--- src/rtl/class_pkg.sv ---
// Shared definitions for the class merge arbiter: defaults, class-bit
// position and the last-grant state encoding.
package class_pkg;
  localparam int DATA_SIZE_DEF = 10;
  localparam int WEIGHT_DEF    = 4;

  typedef enum logic [1:0] {
    IDLE = 2'd0,
    GNT1 = 2'd1,
    GNT0 = 2'd2
  } state_t;

  function automatic int class_bit(input int data_size);
    return data_size - 1;
  endfunction
endpackage

--- src/rtl/class_arb_grant.sv ---
// Combinational pop decision: class 1 wins unless it has already taken
// WEIGHT grants in a row while class 0 is waiting.
module class_arb_grant #(
  parameter int WEIGHT = 4
) (
  input  logic       reset,
  input  logic       pause,
  input  logic       fifo0_empty,
  input  logic       fifo1_empty,
  input  logic [3:0] streak,
  output logic       pop0,
  output logic       pop1
);
  logic w_ok;
  logic w_c1_allowed;

  assign w_ok         = reset && !pause;
  assign w_c1_allowed = (streak < 4'(WEIGHT)) || fifo0_empty;
  assign pop1         = w_ok && !fifo1_empty && w_c1_allowed;
  assign pop0         = w_ok && !fifo0_empty && !pop1;
endmodule

--- src/rtl/class_merge_arb.sv ---
// Merges the class-0 and class-1 FWFT FIFOs into one registered stream,
// flagging words whose class bit disagrees with their source FIFO.
module class_merge_arb
  import class_pkg::*;
#(
  parameter int DATA_SIZE = DATA_SIZE_DEF,
  parameter int WEIGHT    = WEIGHT_DEF
) (
  input  logic                 clk,
  input  logic                 reset,
  input  logic [DATA_SIZE-1:0] fifo0_data,
  input  logic                 fifo0_empty,
  input  logic [DATA_SIZE-1:0] fifo1_data,
  input  logic                 fifo1_empty,
  input  logic                 pause,
  output logic                 fifo0_pop,
  output logic                 fifo1_pop,
  output logic [DATA_SIZE-1:0] out,
  output logic                 valid_out,
  output logic                 error
);
  localparam int CB = class_bit(DATA_SIZE);

  state_t               r_state;
  logic [3:0]           r_streak;
  logic [DATA_SIZE-1:0] r_out;
  logic                 r_err;
  logic                 w_pop0;
  logic                 w_pop1;

  class_arb_grant #(.WEIGHT(WEIGHT)) u_grant (
    .reset       (reset),
    .pause       (pause),
    .fifo0_empty (fifo0_empty),
    .fifo1_empty (fifo1_empty),
    .streak      (r_streak),
    .pop0        (w_pop0),
    .pop1        (w_pop1)
  );

  // Streak survives idle/pause cycles; only a class-0 grant or reset clears it.
  always_ff @(posedge clk) begin
    if (!reset) begin
      r_state  <= IDLE;
      r_streak <= '0;
      r_out    <= '0;
      r_err    <= 1'b0;
    end else if (w_pop1) begin
      r_state <= GNT1;
      r_out   <= fifo1_data;
      if (r_streak < 4'(WEIGHT)) r_streak <= r_streak + 4'd1;
      if (!fifo1_data[CB]) r_err <= 1'b1;
    end else if (w_pop0) begin
      r_state  <= GNT0;
      r_out    <= fifo0_data;
      r_streak <= '0;
      if (fifo0_data[CB]) r_err <= 1'b1;
    end else begin
      r_state <= IDLE;
    end
  end

  assign fifo0_pop = w_pop0;
  assign fifo1_pop = w_pop1;
  assign out       = r_out;
  assign valid_out = (r_state != IDLE);
  assign error     = r_err;
endmodule

--- config.mk ---
export PLATFORM = asap7
export DESIGN_NAME = class_merge_arb
export DESIGN_NICKNAME = d
export VERILOG_FILES = /design/src/rtl/class_pkg.sv /design/src/rtl/class_arb_grant.sv /design/src/rtl/class_merge_arb.sv
export SDC_FILE = /design/constraint.sdc
export NUM_CORES = 1
export LEC_CHECK = 0
export ABC_AREA = 1
export BUFFER_PORTS_ARGS = -buffer_cell BUFx2_ASAP7_75t_R
export CORE_ASPECT_RATIO = 0.8
export CORE_UTILIZATION = 48
export CORNER = BC
export DETAILED_ROUTE_END_ITERATION = 7
export GPL_ROUTABILITY_DRIVEN = 0
export PLACE_DENSITY_LB_ADDON = 0.2
export SYNTH_ARGS = -nofsm -noshare
export SYNTH_HDL_FRONTEND = slang
export SYNTH_SLANG_ARGS = --single-unit
--- constraint.sdc ---
# times in ps, capacitances in fF
create_clock -name clk -period 140 [get_ports clk]
set_input_delay 7 -clock clk [delete_from_list [all_inputs] [get_ports clk]]
set_output_delay 7 -clock clk [all_outputs]
set_load 5 [all_outputs]
**After elaboration in Yosys (flattened, before gate mapping)**

Index checks and enable logic that the tools add are counted.

- Bits in registers: 17
- Logic and storage cells: 37
- Input port bits: 25
- Output and inout port bits: 14

- $lt $le $gt $ge: 1
- $add $sub $neg: 1
- Eq/ne operators: 2
- Mux-type cells: 11
- Reduce and logical (&&, ||, !) cells: 16
- Bitwise gates (word level): 1

Operators by type and width:

| kind | count |
|---|---|
| 2-to-1 mux 10 bit | 2 |
| 2-to-1 mux 4 bit | 3 |
| nonzero test 2 bit | 3 |
| logical AND 1 bit | 5 |
| 2-to-1 mux 1 bit | 5 |
| adder 4 x 1 -> 4 bit (second input constant) | 1 |
| zero test 1 bit | 4 |
| less-than comparator 4 x 3 -> 1 bit (second input constant) | 1 |
| inequality test 2 bit (second input constant) | 2 |
| AND reduction 3 bit | 1 |
| 2-to-1 mux 2 bit | 1 |
| AND reduction 2 bit | 1 |
| OR reduction 2 bit | 1 |
| logical OR 1 bit | 1 |
| inverter 1 bit | 1 |

**Logic depth before layout (Yosys ltp)**

Gate-level depths: netlist of run 1.

- Depth after elaboration: 8
- Gate-level depth with buffers: 8
- Mapped depth without buffers: 6

**Cells and area by module**

A second synthesis of run 1 with hierarchy kept.

- Cell total of the unflattened synthesis: 103
- Area total of the unflattened synthesis: 13.428 µm²

By module, submodules not included:

| module | instances | area each (µm²) | cells an instance |
|---|---|---|---|
| class_merge_arb | 1 | 12.495 | 95 |
| class_arb_grant | 1 | 0.933 | 8 |

**Worst setup path after synthesis of run 1**

No wires, ideal clock.

- Path kind: register to register
- From: register r_streak[2]
- To: register r_out[9] (netlist: out[9])
- Slack: -10.6 ps
- Setup time: 15.2 ps
- Arrival time: 135.4 ps
- Path buffers: 2
- Data required time: 124.8 ps
- Stages on the path, launching flop included: 8
- Cell sequence: DFFHQNx1 -> AOI21x1 -> BUFx6f -> INVx2 -> BUFx6f -> AOI21x1 -> INVx1 -> AOI21x1

- Cells in the longest elaborated chain, start to end: 6
- Elaborated cells between the ends (all ways): 7
- Classes of those cells: order compare (1); mux (1); reduce/logical (5)

Ends and longest elaborated chain:

| element | RTL line | source |
|---|---|---|
| from (decl) | class_merge_arb.sv:25 | `logic [3:0] r_streak;` |
| from (signal assigned) | class_merge_arb.sv:51 | `if (r_streak < 4'(WEIGHT)) r_streak <= r_streak + 4'd1;` |
| less-than comparator 4 x 3 -> 1 bit * | class_arb_grant.sv:18 | `assign w_c1_allowed = (streak < 4'(WEIGHT)) \|\| fifo0_empty;` |
| logical OR 1 bit * | class_arb_grant.sv:18 |  |
| logical AND 1 bit * | class_arb_grant.sv:19 | `assign pop1 = w_ok && !fifo1_empty && w_c1_allowed;` |
| zero test 1 bit | class_arb_grant.sv:20 | `assign pop0 = w_ok && !fifo0_empty && !pop1;` |
| logical AND 1 bit | class_arb_grant.sv:20 |  |
| nonzero test 2 bit (no line) | - |  |
| to (signal assigned) | class_merge_arb.sv:50 | `r_out <= fifo1_data;` |
| to (signal assigned) | class_merge_arb.sv:55 | `r_out <= fifo0_data;` |
| to (decl) | class_merge_arb.sv:26 | `logic [DATA_SIZE-1:0] r_out;` |

Every way passes the cells marked *; elsewhere a longest branch is shown, timed or not.
A chain may end at the register's enable or synchronous reset.

**Worst setup path in the final report of run 1**

- From: register r_streak[2]
- To: output fifo1_pop

- Cells in the longest elaborated chain, start to end: 3

Ends and longest elaborated chain:

| element | RTL line | source |
|---|---|---|
| less-than comparator 4 x 3 -> 1 bit | class_arb_grant.sv:18 |  |
| logical OR 1 bit | class_arb_grant.sv:18 |  |
| logical AND 1 bit | class_arb_grant.sv:19 |  |
| to (decl) | class_merge_arb.sv:17 | `output logic fifo1_pop,` |

Every way passes these cells.

==> results.md, run 1 <==
- Placed Instances: 229
- Biggest area consumer among synthesized cells: DFFHQNx1
- Ranking of synthesized cells by area: DFFHQNx1, OAI21x1, AOI21x1
- Core area: 37.0 sq um
- H-tree levels: 1
- FF-to-FF setup slack: -16 ps
- Worst R2R Path Depth: 7
- N_diodes: 0
- Reg clk slew, reported paths: approximately 24 ps
- Crit path arrival time: roughly 150 ps
- GR Util All Layers: 6.67%
- CTS tree: done
- Hpwl dp: 257 um
- Starting density of the core: 49.4%
- Detail Route Antenna Nets: 0
- Routed length per instance: about 1.2 um
- Critical Path RT: ~130 ps
- IO Port Bufs: 38
- Critical Path End Type: output pin
- Top Ports: 39
- Syn avg cell area: 0.121 sq um
- Slew @ Worst Pin: 38.6 ps
- Area share of the largest cell type after synthesis: 27.1%
- Post-route insts no fill: about 270
- First-pass GRT wire length: 589 um
- RSZ-0062 raised after global routing: yes
- Fin. Hold Viols: 0
- Max Slew Vio Count: 0
- Largest net degree at the start of global routing: 12
- 1st-pass router iterations: 2
- # DRC: 0
- Synth unique cells: 21
- Hold crit path type: in2reg
- Most common flop cell mapped by yosys: DFFHQNx1
- Critical path class: reg2out
- Setup WS post-layout: -18.1 ps
- Die width: 8.91 um
- Status: finished with violations
- Relative slew slack: 87.9%
- Leakage: 16.1 nW
- # rows: 20
- Via count: 1368
- Dpl cell area: around 22 sq um
- Worst setup SP type: flip-flop
- Chip Height: 7.52 um
- Sequential cell area fraction in the yosys report: approximately 27%
- Most frequent cell after synthesis: INVx1
- Post-route cell area: 25.1 sq um
- Fmax: 6.33 GHz
- Number of nets in the layout: 252
- Total congestion overflow: 0
- Number of vias per cell: 5.14
- Flops & latches, synth: 17
- Failing checks: negative setup slack
- Synth-to-Final Area Change: 36.9%
- Max-cap violations: 0
- Synth cell count leaders: INVx1, OAI21x1, AOI21x1
- WL final: between 300 and 400 um
- Deepest clock path buffer count: 2
- Synth Cell Area: approximately 18 sq um
- TritonCTS Buffers: 3
- End of the worst register-to-register path: out[8]$_SDFFE_PN0P_
- Setup violators final: 13
- CP Max Fanout: 2
- Mapped Cells: 151
- Yosys warns: 1
- Total die area: 67.0 sq um
- Power Density: 19900 nW/um^2
- CP startpoint: r_streak[2]$_SDFFE_PN0P_
- Clock Latency Late Sink: 33 ps
- Worst setup path end: fifo1_pop
- Post-synth ARST share: 0%
- Final worst path period share: 113%
- RR Startpoint: r_streak[2]$_SDFFE_PN0P_
- Syn_nets: 176
- Min cycle time layout: 158 ps
- DRT iter0 DRCs: 3
- CTS sink cnt: 17
- Root Buffer: BUFx2
- Layout cell share with drive strength beyond 1: 48.7%
- Vias in the first global route: 1409
- Worst Skew: 2.01 ps
- VDD IR max: 5.45 mV
-- worst min-delay path by stage --
stage / end / slack [ps] / start / cells after the start
floorplan: out[9]$_SDFFE_PN0P_ / 11 / fifo1_data[9] / 2
global placement: out[9]$_SDFFE_PN0P_ / 25 / fifo1_data[9] / 3
detailed placement: out[9]$_SDFFE_PN0P_ / 26 / fifo1_data[9] / 3
CTS: r_state[1]$_SDFF_PP0_ / 0.7 / fifo0_empty / 3
global route: r_state[1]$_SDFF_PP0_ / 2 / fifo0_empty / 3
finish: out[2]$_SDFFE_PN0P_ / 1 / fifo1_data[2] / 5
-- where the power goes --
part           switching (W)  total (W)  internal, W
Clock              0.0000632   0.000140    0.0000773
Sequential        0.00000595   0.000202     0.000196
Combinational      0.0000905   0.000156    0.0000656
Total               0.000160   0.000499     0.000339
-- state kept, by name, indices dropped and copies added (netlist names) --
name / flops
out: 10
r_streak: 4
r_state: 2
error: 1
-- layout by cell type (no fill, tap or decap) --
| cell type | netlist | final |
|---|---|---|
| AND3x1 | 1 | 1 |
| INVx2 | 12 | 11 |
| BUFx6f | 5 | 4 |
| AOI21x1 | 19 | 19 |
| NOR3x2 | 1 | 1 |
| NAND3x1 | 9 | 9 |
| NOR2x1 | 4 | 4 |
| NAND2x2 | 5 | 6 |
| NOR2x2 | 1 | 1 |
| OA21x2 | 1 | 1 |
| DFFHQNx1 | 17 | 17 |
| AND2x4 | 0 | 2 |
| BUFx12 | 0 | 1 |
| AND2x2 | 3 | 1 |
| INVx1 | 30 | 30 |
| OAI21x1 | 20 | 20 |
| BUFx3 | 0 | 17 |
| BUFx4f | 0 | 1 |
| AO21x1 | 1 | 1 |
| INVx8 | 1 | 1 |
| XOR2x2 | 1 | 1 |
| XNOR2x2 | 1 | 1 |
| BUFx2 | 0 | 60 |
| NAND2x1 | 16 | 15 |
| INVx5 | 0 | 1 |
-- worst max-delay path, stage by stage (launching register included) --
cell and delay [ps]:
DFFHQNx1 43, BUFx3 17, AOI21x1 16, INVx5 7, NAND2x2 10, INVx2 8
BUFx6f 14
-- logic make-up (layout without fill, tap and decap cells) --
group / after synthesis / in the layout / share of synthesized area (%)
flip-flops: 17 / 17 / 27.1
AO/OA/AOI/OAI: 41 / 41 / 25.9
buffers and inverters: 51 / 126 / 19.6
AND/OR/NAND/NOR: 40 / 40 / 25.7
XOR/XNOR: 2 / 2 / 1.75
-- cell type report --
type                       count  area, sq um
fill                         198         12.0
multi-input combinational     83         9.94
tap                           40         1.17
sequential                    17         4.96
inverter                      43         2.20
timing repair buffer          79         6.34
clock buffer                   4        0.452
-- timing repair --
item	CTS	global route
setup buffers	10	2
setup endpoints to repair	2	15
pin swaps	2	1
hold buffers	21	0
resized for setup	9	1
hold endpoints to repair	13	0
-- metrics by stage --
step                      util [%]  hold slack (ps)  TNS [ps]  total power (W)  setup slack (ps)
after CTS                     67.0            0.671      -152         0.000500             -16.4
after detailed placement      58.5             26.1         0         0.000349              4.15
final                         67.7             1.17      -182         0.000499             -18.1
after floorplan                  -             11.0     -34.6         0.000319             -5.87
after global routing          67.7             2.04      -261         0.000513             -23.8
after global placement        58.5             25.1         0         0.000348              6.03
-- per-layer routing --
layer	wire length [um]	vias up	GRT usage [%]
M3	153	56	13.2
M7	0	-	0
M6	0	0	0
M4	22	26	1.87
M5	21	0	3.45
M1	-	602	-
M2	131	684	14.3
Note: power is estimated with default switching activity, not from simulation.
==> run 2: changes to the inputs <==
REMOVE_ABC_BUFFERS = 1   (was not set)
==> results.md, run 2 (synthesis results as in run 1) <==
- Number of nets in the layout: ~250
- Critical Path RT: 133 ps
- WL final: 359 um
- IO Port Bufs: 38
- # DRC: 0
- 1st-pass router iterations: 6
- Top Ports: 39
- Largest net degree at the start of global routing: 12
- Power Density: 18000 nW/um^2
- Leakage: ~17 nW
- VDD IR max: 6.28 mV
- CTS tree: done
- H-tree levels: 1
- WHS: 1.30 ps
- # fillers: 196
- Most common cell after layout, fill and taps aside: BUFx2
- Vias in the first global route: 1468
- Chip Height: 7.52 um
- Hpwl dp: 280 um
- Max-cap violations: 0
- First-pass GRT wire length: 597 um
- Total congestion overflow: 0
- Crit path arrival time: between 100 and 150 ps
- Root Buffer: BUFx2
- Setup violators final: 5
- Relative slew slack: ~85%
- CP Max Fanout: 3
- Status: finished with violations
- RSZ-0062 raised after global routing: yes
- Layout cell share with drive strength beyond 1: just over 50%
- Fin. Hold Viols: 0
- Hold crit path type: in2reg
- Slew @ Worst Pin: 48.1 ps
- Critical Path End Type: output pin
- Min cycle time layout: 147 ps
- Failing checks: negative setup slack
- TritonCTS Buffers: 3
- Clock Latency Late Sink: 33 ps
- FF-to-FF setup slack: -0.9 ps
- Setup WS post-layout: -6.66 ps
- Setup tns final: -14.7 ps
- Starting density of the core: 49.4%
- Synth-to-Final Area Change: 39.7%
- Total power: 0.000461 W
- Reg clk slew, reported paths: 21 ps
- N_diodes: 0
- Deepest clock path buffer count: 2
- Critical path class: reg2out
- Routed length per instance: 1.37 um
- Max Slew Vio Count: 0
- Commonest cells after routing, fill and taps aside: BUFx2, INVx1, OAI21x1
- Die width: 8.91 um
- DRT iter0 DRCs: 2
- Final Util: between 60 and 70%
- Worst Skew: 1.01 ps
- # rows: 20
- Max reg flops: 10
- Number of vias per cell: around 5.4
- Final worst path period share: 105%
- Via count: 1404
- GR Util All Layers: 7.01%
- Worst setup SP type: flip-flop
- Total die area: roughly 67 sq um
- Core area: 37.0 sq um
- Detail Route Antenna Nets: 0
- Fmax: ~7 GHz
- CTS sink cnt: 17
run 2: stage by stage:
step           cell area (sq um)  setup WS, ps  instances
6_report                    25.6         -6.66        262
5_1_grt                     25.6         -12.4        262
4_1_cts                     24.4         -7.76        260
3_5_place_dp                22.0          2.50        232
3_3_place_gp                22.0          4.36        232
2_1_floorplan               16.9         -57.9        143
run 2: layout make-up:
class | count | area (sq um) | area share [%]
timing repair buffer | 75 | 6.39 | 25.0
tap | 40 | 1.17 | 4.56
sequential | 17 | 4.96 | 19.4
clock buffer | 4 | 0.292 | 1.14
inverter | 43 | 2.16 | 8.44
multi-input combinational | 83 | 10.6 | 41.5
run 2: critical path, cell delays in order (launching register included):
cell and delay [ps]:
DFFHQNx1 44, AND2x2 23, NAND2x2 8, AND2x2 17, BUFx6f 13
run 2: where the power goes:
group / leakage, nW / internal (W) / switching (W)
clock network: 0.174 / 0.0000382 / 0.0000595
logic: 13.7 / 0.0000667 / 0.0000945
registers: 2.77 / 0.000196 / 0.00000594
total: 16.7 / 0.000301 / 0.000160
run 2: what timing repair did:
| item | 4_1_cts | 5_1_grt |
|---|---|---|
| setup buffers | 6 | 1 |
| resized for setup | 9 | 10 |
| hold buffers | 18 | 2 |
| pin swaps | 4 | 23 |
| endpoints found under the setup margin | 2 | 13 |
| endpoints found under the hold margin | 11 | 2 |
run 2: worst paths after layout:
path	startpoint	to	cells past startpoint
max	r_streak[3]$_SDFFE_PN0P_	fifo0_pop	4
min reg2reg	error$_SDFFE_PN0P_	error$_SDFFE_PN0P_	3
max reg2reg	r_streak[3]$_SDFFE_PN0P_	out[6]$_SDFFE_PN0P_	7
min	fifo0_empty	r_state[1]$_SDFF_PP0_	3
run 2: routing by layer:
layer | global-route usage [%] | routed length (um) | vias to the layer above
M4 | 2.55 | 24 | 26
M1 | - | - | 589
M7 | 0 | 0 | -
M3 | 14.8 | 178 | 58
M6 | 0 | 0 | 0
M2 | 13.0 | 131 | 731
M5 | 4.02 | 24 | 0
==> run 3: changes to the inputs <==
SETUP_SLACK_MARGIN = 30.0   (was not set)
==> results.md, run 3 (synthesis results as in run 1) <==
- Setup WS post-layout: -7.05 ps
- Critical path class: reg2out
- Commonest cells after routing, fill and taps aside: BUFx2, INVx1, BUFx3
- RR Startpoint: r_streak[3]$_SDFFE_PN0P_
- Total die area: 67.0 sq um
- Min cycle time layout: about 150 ps
- Routed length per instance: 1.39 um
- Hold crit path type: in2reg
- TritonCTS Buffers: 3
- Leakage: 18.6 nW
- CP dominant cell by count: AND2x2
- WP buf/inv: 1
- Worst Skew: 1.32 ps
- Fmax: 6.80 GHz
- Hold Path End: out[1]$_SDFFE_PN0P_
- RSZ-0062 raised after global routing: yes
- Most common cell after layout, fill and taps aside: BUFx2
- Number of cells on the critical path: 4
- Top Ports: 39
- CP cell instances: AND2x2 -> NAND2x2 -> AND2x2 -> BUFx6f
- GR Util All Layers: about 7%
- Crit path arrival time: 140 ps
- CTS tree: done
- Reg clk slew, reported paths: approximately 23 ps
- Critical Path End Type: output pin
- Final worst path period share: 105%
- Synth-to-Final Area Change: 46.9%
- Slowest CP cell: DFFHQNx1
- Detail Route Antenna Nets: 0
- Setup violators final: 6
- Critical Path RT: 133 ps
- H-tree levels: 1
- Die width: around 8.9 um
- Worst R2R Path Depth: 7
- Layout cell share with drive strength beyond 1: 52.2%
- Number of nets in the layout: 252
- IO Port Bufs: 38
- Setup tns final: -18.2 ps
- Slew @ Worst Pin: 47.6 ps
- Number of vias per cell: 5.36
- Failing checks: negative setup slack
- Final Util: 72.6%
- Total congestion overflow: 0
- Chip Height: between 7 and 8 um
- Hpwl dp: 280 um
- Root Buffer: BUFx2
- Max reg flops: 10
- Starting density of the core: 49.4%
- DRT iter0 DRCs: 16
- Fin. Hold Viols: 0
- # rows: 20
- Clock Latency Late Sink: 33 ps
- Hold path start: fifo1_data[1]
- CTS sink cnt: 17
- First-pass GRT wire length: ~600 um
- CP peak stage delay: 45 ps
- Vias in the first global route: ~1400
- Relative slew slack: 85.1%
- Core area: 37.0 sq um
- CP Max Fanout: 3
- FF-to-FF setup slack: -1 ps
- Deepest clock path buffer count: 2
- # fillers: ~180
- # DRC: 0
- CP startpoint: r_streak[3]$_SDFFE_PN0P_
- N_diodes: 0
- End of the worst register-to-register path: out[6]$_SDFFE_PN0P_
- CP top delay family: simple AND/OR/NAND/NOR gates
- 1st-pass router iterations: 5
- Worst setup SP type: flip-flop
- Power Density: 18000 nW/um^2
- Via count: between 1000 and 1500
- Status: finished with violations
- Hold depth: 5
- Max-cap violations: 0
- Max Slew Vio Count: 0
- VDD IR max: roughly 6.4 mV
- Largest net degree at the start of global routing: 12
- WHS: 0.944 ps
- Dpl cell area: 22.0 sq um
- Post-route cell area: around 27 sq um
- WL final: 370 um
## run 3: cell count changes in the layout (fill, tap and decap cells not counted)
cell | previous run | this run
BUFx2 | 60 | 40
BUFx3 | 10 | 21
BUFx6f | 8 | 16
BUFx4f | 0 | 5
INVx1 | 30 | 29
INVx2 | 12 | 13
NOR2x1 | 4 | 3
NOR2x2 | 1 | 2
## run 3: what timing repair did
action,4_1_cts,5_1_grt
hold endpoints to repair,11,1
endpoints found under the setup margin,26,31
setup buffers,6,12
resized for setup,26,27
pin swaps,25,5
hold buffers,11,1
## run 3: worst reg2reg max path, stage by stage, from the launching register on
cell and delay (ps):
DFFHQNx1 45, AOI21x1 16, INVx2 11, BUFx6f 17, BUFx6f 14, NAND3x1 14
NAND2x1 9, AOI21x1 9
## run 3: layer usage
metal	wire length (um)	up-vias	part of all wire [%]	global-route usage [%]
M2	129	734	35	13.7
M7	0	-	0	0
M5	18	0	4.9	3.58
M4	34	26	9.2	2.74
M1	-	598	-	-
M3	187	68	51	14.4
M6	0	0	0	0
## run 3: metrics by stage
| step | worst slack, ps | total power [W] | instances |
|---|---|---|---|
| detailed placement | 2.50 | 0.000351 | 232 |
| global placement | 4.36 | 0.000349 | 232 |
| global route | -13.3 | 0.000499 | 266 |
| floorplan | -57.9 | 0.000301 | 143 |
| CTS | -7.76 | 0.000460 | 253 |
| finish | -7.05 | 0.000483 | 266 |
## run 3: layout make-up
| cell class | count | area, sq um | area share, % |
|---|---|---|---|
| Multi-Input combinational cell | 83 | 10.7 | 39.7 |
| Tap cell | 40 | 1.17 | 4.34 |
| Sequential cell | 17 | 4.96 | 18.4 |
| Inverter | 43 | 2.17 | 8.08 |
| Clock buffer | 4 | 0.292 | 1.08 |
| Timing Repair Buffer | 79 | 7.64 | 28.4 |
## run 3: worst max path at each step
| stage | to | slack [ps] |
|---|---|---|
| 5_1_grt | fifo1_pop | -13 |
| 3_3_place_gp | out[9]$_SDFFE_PN0P_ | 4 |
| 6_report | fifo0_pop | -7 |
| 3_5_place_dp | out[9]$_SDFFE_PN0P_ | 2 |
| 2_1_floorplan | error$_SDFFE_PN0P_ | -58 |
| 4_1_cts | fifo0_pop | -8 |
## run 3: report_power, final
part | internal, W | total (W) | switching [W]
logic | 0.0000842 | 0.000183 | 0.0000991
clock network | 0.0000382 | 0.0000981 | 0.0000599
registers | 0.000196 | 0.000202 | 0.00000600
total | 0.000318 | 0.000483 | 0.000165
